[src/rtl/uart_rx_os8.sv]
// UART receiver driven by an 8x oversampling tick, with a one-entry valid/ready output buffer.
// Optional even-parity checking is enabled by defining UART_RX_PARITY_EN.
module uart_rx_os8 #(
  parameter int DATA_BITS   = 8,
  parameter int SYNC_STAGES = 2
) (
  input  logic                 sys_clk,
  input  logic                 rst,
  input  logic                 bclkx8,
  input  logic                 rxd,
  output logic [DATA_BITS-1:0] rx_data,
  output logic                 rx_valid,
  input  logic                 rx_ready,
  output logic                 framing_err,
  output logic                 overrun,
  output logic                 parity_err
);

  localparam int BCW = (DATA_BITS > 1) ? $clog2(DATA_BITS) : 1;
  localparam logic [BCW-1:0] LAST_BIT = BCW'(DATA_BITS - 1);

  typedef enum logic [2:0] {
    IDLE,
    START,
    DATA,
`ifdef UART_RX_PARITY_EN
    PARITY,
`endif
    STOP,
    WAIT_HIGH
  } state_t;

  state_t               state, state_n;
  logic [2:0]           os_cnt, os_n;
  logic [BCW-1:0]       bit_cnt, bit_n;
  logic [DATA_BITS-1:0] shift_q, shift_n;
  logic [SYNC_STAGES-1:0] rx_sync;
  logic [2:0]           bclk_sync;
  logic                 rxs;
  logic                 tick;
  logic                 frame_done;
  logic                 stop_bad;
  logic                 stop_sample;

  // Both synchronisers; rxd stages come out of reset at the idle-high line level.
  always_ff @(posedge sys_clk) begin
    if (rst) begin
      rx_sync   <= '1;
      bclk_sync <= '0;
    end else begin
      // NOTE: all sequential state uses non-blocking assignments so every flop samples pre-edge values.
      rx_sync   <= {rx_sync[SYNC_STAGES-2:0], rxd};
      bclk_sync <= {bclk_sync[1:0], bclkx8};
    end
  end

  assign rxs  = rx_sync[SYNC_STAGES-1];
  assign tick = bclk_sync[1] & ~bclk_sync[2];

  always_ff @(posedge sys_clk) begin
    if (rst) begin
      state   <= IDLE;
      os_cnt  <= '0;
      bit_cnt <= '0;
    end else begin
      state   <= state_n;
      os_cnt  <= os_n;
      bit_cnt <= bit_n;
    end
  end

  // NOTE: the shift register is plain datapath with no reset; it is only observed after a full frame.
  always_ff @(posedge sys_clk) begin
    shift_q <= shift_n;
  end

`ifdef UART_RX_PARITY_EN
  logic par_q, par_n;

  always_ff @(posedge sys_clk) begin
    if (rst) par_q <= 1'b0;
    else     par_q <= par_n;
  end
`endif

  always_comb begin
    // NOTE: every signal gets a default first so no path through the case can infer a latch.
    state_n     = state;
    os_n        = os_cnt;
    bit_n       = bit_cnt;
    shift_n     = shift_q;
    frame_done  = 1'b0;
    stop_bad    = 1'b0;
    stop_sample = 1'b0;
`ifdef UART_RX_PARITY_EN
    par_n       = par_q;
`endif
    if (tick) begin
      unique case (state)
        IDLE: begin
          if (!rxs) begin
            state_n = START;
            os_n    = 3'd0;
          end
        end
        START: begin
          os_n = os_cnt + 3'd1;
          // Third tick after detection lands mid start bit; a high line here was a glitch.
          if (os_cnt == 3'd2) begin
            if (rxs) begin
              state_n = IDLE;
            end else begin
              state_n = DATA;
              os_n    = 3'd0;
              bit_n   = '0;
            end
          end
        end
        DATA: begin
          os_n = os_cnt + 3'd1;
          if (os_cnt == 3'd7) begin
            shift_n = {rxs, shift_q[DATA_BITS-1:1]};
            if (bit_cnt == LAST_BIT) begin
`ifdef UART_RX_PARITY_EN
              state_n = PARITY;
`else
              state_n = STOP;
`endif
            end else begin
              bit_n = bit_cnt + 1'b1;
            end
          end
        end
`ifdef UART_RX_PARITY_EN
        PARITY: begin
          os_n = os_cnt + 3'd1;
          if (os_cnt == 3'd7) begin
            par_n   = rxs;
            state_n = STOP;
          end
        end
`endif
        STOP: begin
          os_n = os_cnt + 3'd1;
          if (os_cnt == 3'd7) begin
            stop_sample = 1'b1;
            if (rxs) begin
              frame_done = 1'b1;
              state_n    = IDLE;
            end else begin
              stop_bad = 1'b1;
              state_n  = WAIT_HIGH;
            end
          end
        end
        WAIT_HIGH: begin
          // A held-low break must return high before another start bit is accepted.
          if (rxs) state_n = IDLE;
        end
        default: state_n = IDLE;
      endcase
    end
  end

  // Output buffer: load when empty or being drained this cycle, otherwise drop and flag.
  always_ff @(posedge sys_clk) begin
    if (rst) begin
      rx_data     <= '0;
      rx_valid    <= 1'b0;
      framing_err <= 1'b0;
      overrun     <= 1'b0;
    end else begin
      framing_err <= stop_bad;
      overrun     <= 1'b0;
      if (frame_done) begin
        if (!rx_valid || rx_ready) begin
          rx_data  <= shift_q;
          rx_valid <= 1'b1;
        end else begin
          overrun <= 1'b1;
        end
      end else if (rx_valid && rx_ready) begin
        rx_valid <= 1'b0;
      end
    end
  end

`ifdef UART_RX_PARITY_EN
  always_ff @(posedge sys_clk) begin
    if (rst) parity_err <= 1'b0;
    else     parity_err <= stop_sample & (^{shift_q, par_q});
  end
`else
  assign parity_err = 1'b0;
`endif

endmodule

[config.mk]
export PLATFORM = asap7
export DESIGN_NAME = uart_rx_os8
export DESIGN_NICKNAME = d
export VERILOG_FILES = /design/src/rtl/uart_rx_os8.sv
export SDC_FILE = /design/constraint.sdc
export NUM_CORES = 1
export LEC_CHECK = 0
export ABC_AREA = 1
export BUFFER_PORTS_ARGS = -buffer_cell BUFx4_ASAP7_75t_R
export CORE_AREA = 1 1 9.5 7.6
export CORNER = WC
export CTS_BUF_LIST = BUFx8_ASAP7_75t_R
export DETAILED_ROUTE_END_ITERATION = 12
export DIE_AREA = 0 0 10.5 8.6
export PLACE_DENSITY = 0.71
export SETUP_SLACK_MARGIN = 5.0
export SYNTH_ARGS = -nofsm -noshare
export SYNTH_HDL_FRONTEND = slang
export SYNTH_SLANG_ARGS = --single-unit
[constraint.sdc]
# times in ps, capacitances in fF
create_clock -name sys_clk -period 520 [get_ports sys_clk]
set_clock_uncertainty 20 [all_clocks]
set_input_delay 104 -clock sys_clk [delete_from_list [all_inputs] [get_ports sys_clk]]
set_output_delay 104 -clock sys_clk [all_outputs]
set_load 5 [all_outputs]
# Word-level counts from Yosys, hierarchy flattened
# Index checks and enable logic that the tools add are counted.
# W data, S select, Z words.
# word_totals
inputBits	5
register_bits	33
# classes
muxes	26
bitwise_logic	6
eq_ne	16
reduce_logical	16
n_addsub	2
# ops
cell	count
$mux W3	13
$ne A2 B2 Y1 const B	8
$pmux W3 S5	1
$eq A3 B2 Y1 const B	3
$eq A3 B3 Y1 const B	3
$mux W1	9
$pmux W3 S3	1
$reduce_and A7 Y1	1
$add A3 B1 Y3 const B	2
$pmux W3 S2	1
$reduce_and A3 Y1	2
$reduce_and A6 Y1	1
$not A1 Y1	5
$reduce_and A2 Y1	2
$reduce_bool A2 Y1	2
$reduce_or A2 Y1	2
$reduce_or A4 Y1	1
$eq A3 B1 Y1 const B	1
$logic_not A3 Y1	1
$reduce_bool A3 Y1	1
$mux W2	1
$ne A2 B1 Y1 const B	1
$and A1 B1 Y1	1
$logic_and A1 B1 Y1	1
2 further kinds	2

# Depth between registers and ports, before layout
# Gate-level depths: netlist of run 1.
# depth
word_depth	6
ltp_mapped	8
mapped_depth_nobuf	7

# Least setup slack after synthesis of run 1
# No wires, ideal clock.
# synth_path
kind	register to register
startpoint	register state[1]
endpoint	register rx_data[6]
arrival_time_ps	350.1
synth_period_minus_slack_ps	400.1
t_required_ps	470.0
stages_incl_launch_ff	9
setup_ps	30.0
path_slack_ps	119.9
path_cell_list	DFFHQNx1 -> INVx4 -> NAND2x2 -> NOR2x2 -> AND3x2 -> NAND2x2 -> BUFx12f -> AND2x4 -> NOR2x2
# synth_via
elab_chain_cells	4
# synth_rtl
element	line	rtl
from (decl)	33	state_t state, state_n;
from (signal assigned)	66	state <= state_n;
$eq A3 B2 Y1	99	unique case (state)
$mux W1	99	
$mux W1	98	if (tick) begin
$reduce_and A2 Y1 (no source line)	-	
to (signal assigned)	177	rx_data <= shift_q;
to (decl)	11	output logic [DATA_BITS-1:0] rx_data,
# Every way passes these cells.
# A chain may end at the register's enable or synchronous reset.

# Worst setup path in the final report of run 1
# layout_path
startpoint	register state[1]
endpoint	register rx_data[5]
# The elaborated chain is that of the path after synthesis.

==> results.py, run 1 <==
metrics = {
    "status": {
        "status": "complete, no violations",
    },
    "yosys": {
        "syn_nets": 212,
        "synth_compound_area_share_pct": 17.6,
        "synthSimpleGateAreaFrac_pct": 33.9,
        "ys_warn_count": 1,
        "synthAdderAreaFrac_pct": 0,
        "synth.distinct_cells": 30,
        "syn_inst": 207,
        "ys.flop_type": "DFFHQNx1",
        "async_flop_share_pct": 0,
        "synth-xor-area-share_pct": 1.18,
        "syn_area_per_cell_um2": 0.131,
        "ys_seq_elements": 33,
        "synth_area_um2": 27.1,
        "ys_seq_area_share_pct": 35.5,
        "synth_comb_area_leader": "simple AND/OR/NAND/NOR gates",
    },
    "place": {
        "placedCellCount": 262,
        "pre_cts_ws_ps": 86.6,
        "dpl.hpwl_um": 283,
        "gp_congestion": 0.519,
        "port_buffers": 15,
    },
    "critical_path": {
        "endpoint_kind": "flop",
        "critical_path.max_stage_delay_ps": 130,
        "cpMaxStageDelayCell": "DFFHQNx1",
        "worstPathArrival_ps": 474,
        "worst_setup_path_start_kind": "flop",
        "worstPathRequired_ps": 560,
        "cp_cell_sequence": "INVx4 > NAND2x2 > NOR2x2 > AND3x2 > NAND2x2 > AND2x2 > NOR2x2",
        "critPathKind": "reg -> reg",
        "critPathMaxFanout": 16,
    },
    "timing": {
        "fin_crit_sh_pct": 83.5,
        "relSlewSlack_pct": 51.8,
        "slew_violations": 0,
        "rsz0062_at_grt": "false",
        "hold_viol_final": 0,
        "fin_crit_ps": 434,
        "worstMarginPinSlew_ps": 154,
        "max_clock_freq_ghz": 2.30,
        "setup_viol": 0,
        "setup_ws_ps": 85.8,
        "fin_tns_setup_ps": 0,
    },
    "power_and_ir_drop": {
        "switching_share_pct": 20.9,
        "power_switching_w": 0.0000232,
        "p_clk_share_pct": 40.1,
        "comb_power_share_pct": 5.6,
        "p_total_w": 0.000111,
        "power_frac_seq_pct": 54.3,
        "leakagePower_nw": 403,
        "p_int_w": 0.0000877,
        "ir_worst_vdd_mv": 1.14,
        "power_density_mw_per_mm2": 3770,
    },
    "floorplanning": {
        "chipWidth_um": 10.5,
        "start_util_pct": 49.7,
        "ios": 17,
        "die-area_um2": 90.3,
        "die_h_um": 8.60,
        "coreArea_um2": 54.6,
        "rows": 24,
    },
    "routing": {
        "vias": 1500,
        "first_pass_iters": 2,
        "drc": 0,
        "wl_per_cell_um": 1.31,
        "drt_iter0_markers": 15,
        "antenna_left": 0,
        "vias_per_cell": 5.60,
        "wirelength_um": 350,
    },
    "clock_network": {
        "numCtsBuffers": 5,
        "cts-root-buf": "BUFx8",
        "cts_setup_buffers": 0,
        "clk_pin_slew_ps": 20,
        "cts_sinks": 33,
        "cts_tree": "done",
        "clock_path_buffers": 2,
        "htreeDepth": 2,
        "cts_resized": 0,
        "cts_hold_buf": 0,
        "insertion_delay_ps": 65,
    },
    "global_route": {
        "globalRouteOverflowTotal": 0,
        "grt_pass1_wl_um": 611,
        "grt_max_degree": 17,
        "track_usage_pct": 5.32,
        "grt_pass1_vias": 1379,
    },
    "hold_path": {
        "worstHoldPathType": "reg -> reg",
    },
    "layout": {
        "fillerInstances": 292,
        "layout_common_cells": "INVx1, DFFHQNx1, NOR2x1",
        "nNetsFinal": 226,
        "diodes": 0,
        "synthToLayoutAreaGrowth_pct": 9.03,
        "finalNonFillerCells": 268,
        "drive_gt1_share_pct": 28.2,
        "fin_util_pct": 54.2,
    },
    "run": {
        "drv_cap": 0,
    },
}
## through the flow
step	area, um2	hold slack (ps)
final	29.6	48.1
after CTS	29.6	48.2
after global placement	28.6	47.7
after floorplan	27.1	47.4
after detailed placement	28.6	47.8
after global routing	29.6	51.9
## per-layer routing
metal | track usage [%] | routed length, um | up-vias
M7 | 0 | 0 | -
M6 | 0 | 0 | 0
M5 | 1.94 | 8 | 0
M4 | 1.94 | 21 | 12
M3 | 8.91 | 145 | 49
M2 | 13.3 | 174 | 774
M1 | - | - | 665
## kinds of logic (layout without fill, tap and decap cells)
group,Yosys count,in the layout
compound gates,44,44
xor+xnor,2,2
buf+inv,45,58
flops,33,33
other cells,1,1
simple gates,82,82
## power groups by stage
stage	clock (W)	combinational (W)	sequential, W
floorplan	0	0.00000586	0.0000620
global placement	0	0.00000632	0.0000623
detailed placement	0	0.00000632	0.0000623
CTS	0.0000457	0.00000634	0.0000604
global route	0.0000475	0.00000662	0.0000604
finish	0.0000447	0.00000626	0.0000604
## worst max-delay path: cells and delay by family (launching register included)
family,cells,cell delay [ps]
buffers and inverters,1,38
DFF,1,130
and+or+nand+nor,6,234
## flip-flops by register name, summed over array words and instances, names as in the netlist
register / flops
bclk_sync: 3
framing_err: 1
shift_q: 8
rx_sync: 2
bit_cnt: 3
os_cnt: 3
rx_valid: 1
state: 3
rx_data: 8
overrun: 1
## cell type report
class | count | area [um2] | area share, %
Clock buffer | 5 | 0.875 | 2.96
Timing Repair Buffer | 17 | 1.69 | 5.72
Inverter | 35 | 1.60 | 5.42
Sequential cell | 33 | 9.62 | 32.5
Multi-Input combinational cell | 128 | 14.3 | 48.3
Clock inverter | 1 | 0.0583 | 0.197
Tap cell | 48 | 1.40 | 4.73
Tie cell | 1 | 0.0437 | 0.148
## worst paths after layout
path                                  from          to  slack (ps)  cells past startpoint
worst min-delay path            rx_sync[0]  rx_sync[1]          48                      1
worst min register to register  rx_sync[0]  rx_sync[1]          48                      1
worst max register to register    state[1]  rx_data[5]          86                      7
worst max-delay path              state[1]  rx_data[5]          86                      7
## Yosys cell counts, types with 3 or more instances
library cell   n  area share (%)
AND2x2        10             3.2
AND3x1         3            0.97
AO21x1        12             3.9
AOI21x1       12             5.2
BUFx12f        3             2.9
BUFx2          4             1.1
DFFHQNx1      33              35
INVx1         33             5.3
NAND2x1       13             4.2
NAND2x2        4             2.2
NAND3x1        9             5.3
NOR2x1        19             6.1
NOR2x2        14             7.5
OAI21x1       16             6.9
OR3x1          3            0.97
Note: power is estimated with default switching activity, not from simulation.
==> run 2: changes to the inputs <==
--- a/config.mk
+++ b/config.mk
@@ -12,7 +12,7 @@
 export CTS_BUF_LIST = BUFx8_ASAP7_75t_R
 export DETAILED_ROUTE_END_ITERATION = 12
 export DIE_AREA = 0 0 10.5 8.6
-export PLACE_DENSITY = 0.71
+export PLACE_DENSITY = 0.74
 export SETUP_SLACK_MARGIN = 5.0
 export SYNTH_ARGS = -nofsm -noshare
 export SYNTH_HDL_FRONTEND = slang
==> constraint.sdc (replaced) <==
# times in ps, capacitances in fF
create_clock -name sys_clk -period 380 [get_ports sys_clk]
set_clock_uncertainty 20 [all_clocks]
set_input_delay 76 -clock sys_clk [delete_from_list [all_inputs] [get_ports sys_clk]]
set_output_delay 76 -clock sys_clk [all_outputs]
set_load 5 [all_outputs]
==> results.py, run 2 (same netlist as run 1, synthesis figures left out) <==
metrics = {
    "critical_path": {
        "path_buf_inv": 1,
        "critical_path.max_stage_delay_ps": 113,
        "cp_cell_sequence": "NAND2x2 > NOR2x2 > AOI21x1 > BUFx2 > NAND3x1 > AOI21x1",
        "cp_top_family": "flip-flops",
        "cpMaxStageDelayCell": "DFFHQNx2",
        "worstPathArrival_ps": 387,
        "critPathKind": "reg -> reg",
        "worst_setup_path_start_kind": "flop",
        "endpoint_kind": "flop",
        "path_common_cell": "AOI21x1",
        "critPathMaxFanout": 4,
        "worstPathRequired_ps": 404,
    },
    "layout": {
        "top_regs": "rx_data x8, shift_q x8",
        "layout_common_cells": "INVx1, DFFHQNx1, NOR2x1",
        "nNetsFinal": 243,
        "final_common_cell": "INVx1",
        "fin_area_um2": 31.5,
        "diodes": 0,
        "synthToLayoutAreaGrowth_pct": 16.0,
        "finalNonFillerCells": 287,
        "drive_gt1_share_pct": 34.3,
    },
    "clock_network": {
        "cts_tree": "done",
        "insertion_delay_ps": 66,
        "cts-root-buf": "BUFx8",
        "cts_hold_buf": 0,
        "numCtsBuffers": 5,
        "cts_sinks": 33,
        "clk_pin_slew_ps": 22,
        "clock_path_buffers": 2,
        "htreeDepth": 2,
    },
    "routing": {
        "first_pass_iters": 3,
        "wl_per_cell_um": 1.34,
        "m4_length_um": 21,
        "drc": 0,
        "wl_m3_um": 166,
        "vias": 1606,
        "wirelength_m2_um": 186,
        "antenna_left": 0,
        "wirelength_um": 385,
        "drt_iter0_markers": 16,
        "vias_per_cell": 5.60,
    },
    "place": {
        "placedCellCount": 276,
        "gp_congestion": 0.536,
        "dpl.hpwl_um": 298,
        "pre_cts_ws_ps": 4.68,
        "placed_area_um2": 30.1,
        "port_buffers": 15,
    },
    "power_and_ir_drop": {
        "power_switching_w": 0.0000362,
        "p_int_w": 0.000122,
        "switching_share_pct": 22.8,
        "power_frac_seq_pct": 51.8,
        "comb_power_share_pct": 6.2,
        "leakagePower_nw": 448,
        "ir_worst_vdd_mv": 1.83,
        "power_density_mw_per_mm2": 5050,
        "p_clk_share_pct": 42.0,
    },
    "global_route": {
        "grt_pass1_vias": 1529,
        "globalRouteOverflowTotal": 0,
        "grt_max_degree": 17,
        "track_usage_pct": 5.84,
        "grt_pass1_wl_um": 672,
    },
    "status": {
        "status": "complete, no violations",
    },
    "floorplanning": {
        "rows": 24,
        "chipWidth_um": 10.5,
        "die-area_um2": 90.3,
        "start_util_pct": 49.7,
        "coreArea_um2": 54.6,
        "die_h_um": 8.60,
        "ios": 17,
    },
    "timing": {
        "slew_violations": 0,
        "fin_crit_ps": 364,
        "relSlewSlack_pct": 69.2,
        "fin_crit_sh_pct": 95.8,
        "hold_viol_final": 0,
        "max_clock_freq_ghz": 2.75,
        "setup_viol": 0,
        "rsz0062_at_grt": "false",
        "worstMarginPinSlew_ps": 98.7,
        "setup_ws_ps": 16.1,
    },
    "hold_path": {
        "worstHoldPathType": "in -> reg",
    },
    "run": {
        "drv_cap": 0,
    },
}
[run 2: changes by cell type in the layout (fill, tap and decap cells not counted)]
cell / before / now
INVx4: 1 / 2
NAND2x2: 4 / 5
DFFHQNx2: 0 / 1
INVx2: 1 / 2
BUFx3: 1 / 3
AND3x2: 1 / 0
DFFHQNx1: 33 / 32
AND3x4: 0 / 1
BUFx2: 1 / 11
BUFx6f: 0 / 4
[run 2: final cells by class]
cell class	count	area, um2
Inverter	35	1.60
Multi-Input combinational cell	129	14.5
Timing Repair Buffer	33	3.18
Tap cell	48	1.40
Clock buffer	5	0.875
Fill cell	279	23.1
Sequential cell	33	9.64
Tie cell	1	0.0437
Clock inverter	3	0.204
[run 2: power groups by stage]
stage | Combinational [W] | Sequential, W | Clock, W
after floorplan | 0.00000793 | 0.0000848 | 0
after global placement | 0.00000980 | 0.0000850 | 0
after detailed placement | 0.00000989 | 0.0000850 | 0
after CTS | 0.00000991 | 0.0000823 | 0.0000677
after global routing | 0.0000104 | 0.0000823 | 0.0000705
final | 0.00000992 | 0.0000823 | 0.0000668
[run 2: timing repair]
action | 4_1_cts | 5_1_grt
setup buffers | 0 | 2
setup endpoints to repair | 0 | 19
resized for setup | 0 | 1
[run 2: worst paths after layout]
kind                    from           end  slack, ps  depth (start not counted)
setup / recovery    state[1]    bit_cnt[1]         16                          6
hold / removal        bclkx8  bclk_sync[0]         33                          2
setup reg to reg    state[1]    bit_cnt[1]         16                          6
hold reg to reg   rx_sync[0]    rx_sync[1]         50                          1
[run 2: per-stage QoR]
step	hold WS, ps	total power, W	setup TNS, ps	utilization, %
finish	33.3	0.000159	0	57.6
global route	31.3	0.000163	0	57.6
CTS	32.2	0.000160	0	57.1
detailed placement	49.6	0.0000949	0	55.1
global placement	47.7	0.0000948	0	55.1
floorplan	47.4	0.0000927	-25.1	-
[run 2: layer usage]
| metal | vias to the layer above | global-route usage, % | share of wire [%] |
|---|---|---|---|
| M4 | 11 | 2.12 | 5.5 |
| M6 | 0 | 0 | 0 |
| M1 | 702 | - | - |
| M2 | 847 | 14.7 | 48 |
| M3 | 46 | 9.35 | 43 |
| M5 | 0 | 2.55 | 2.6 |
| M7 | - | 0 | 0 |
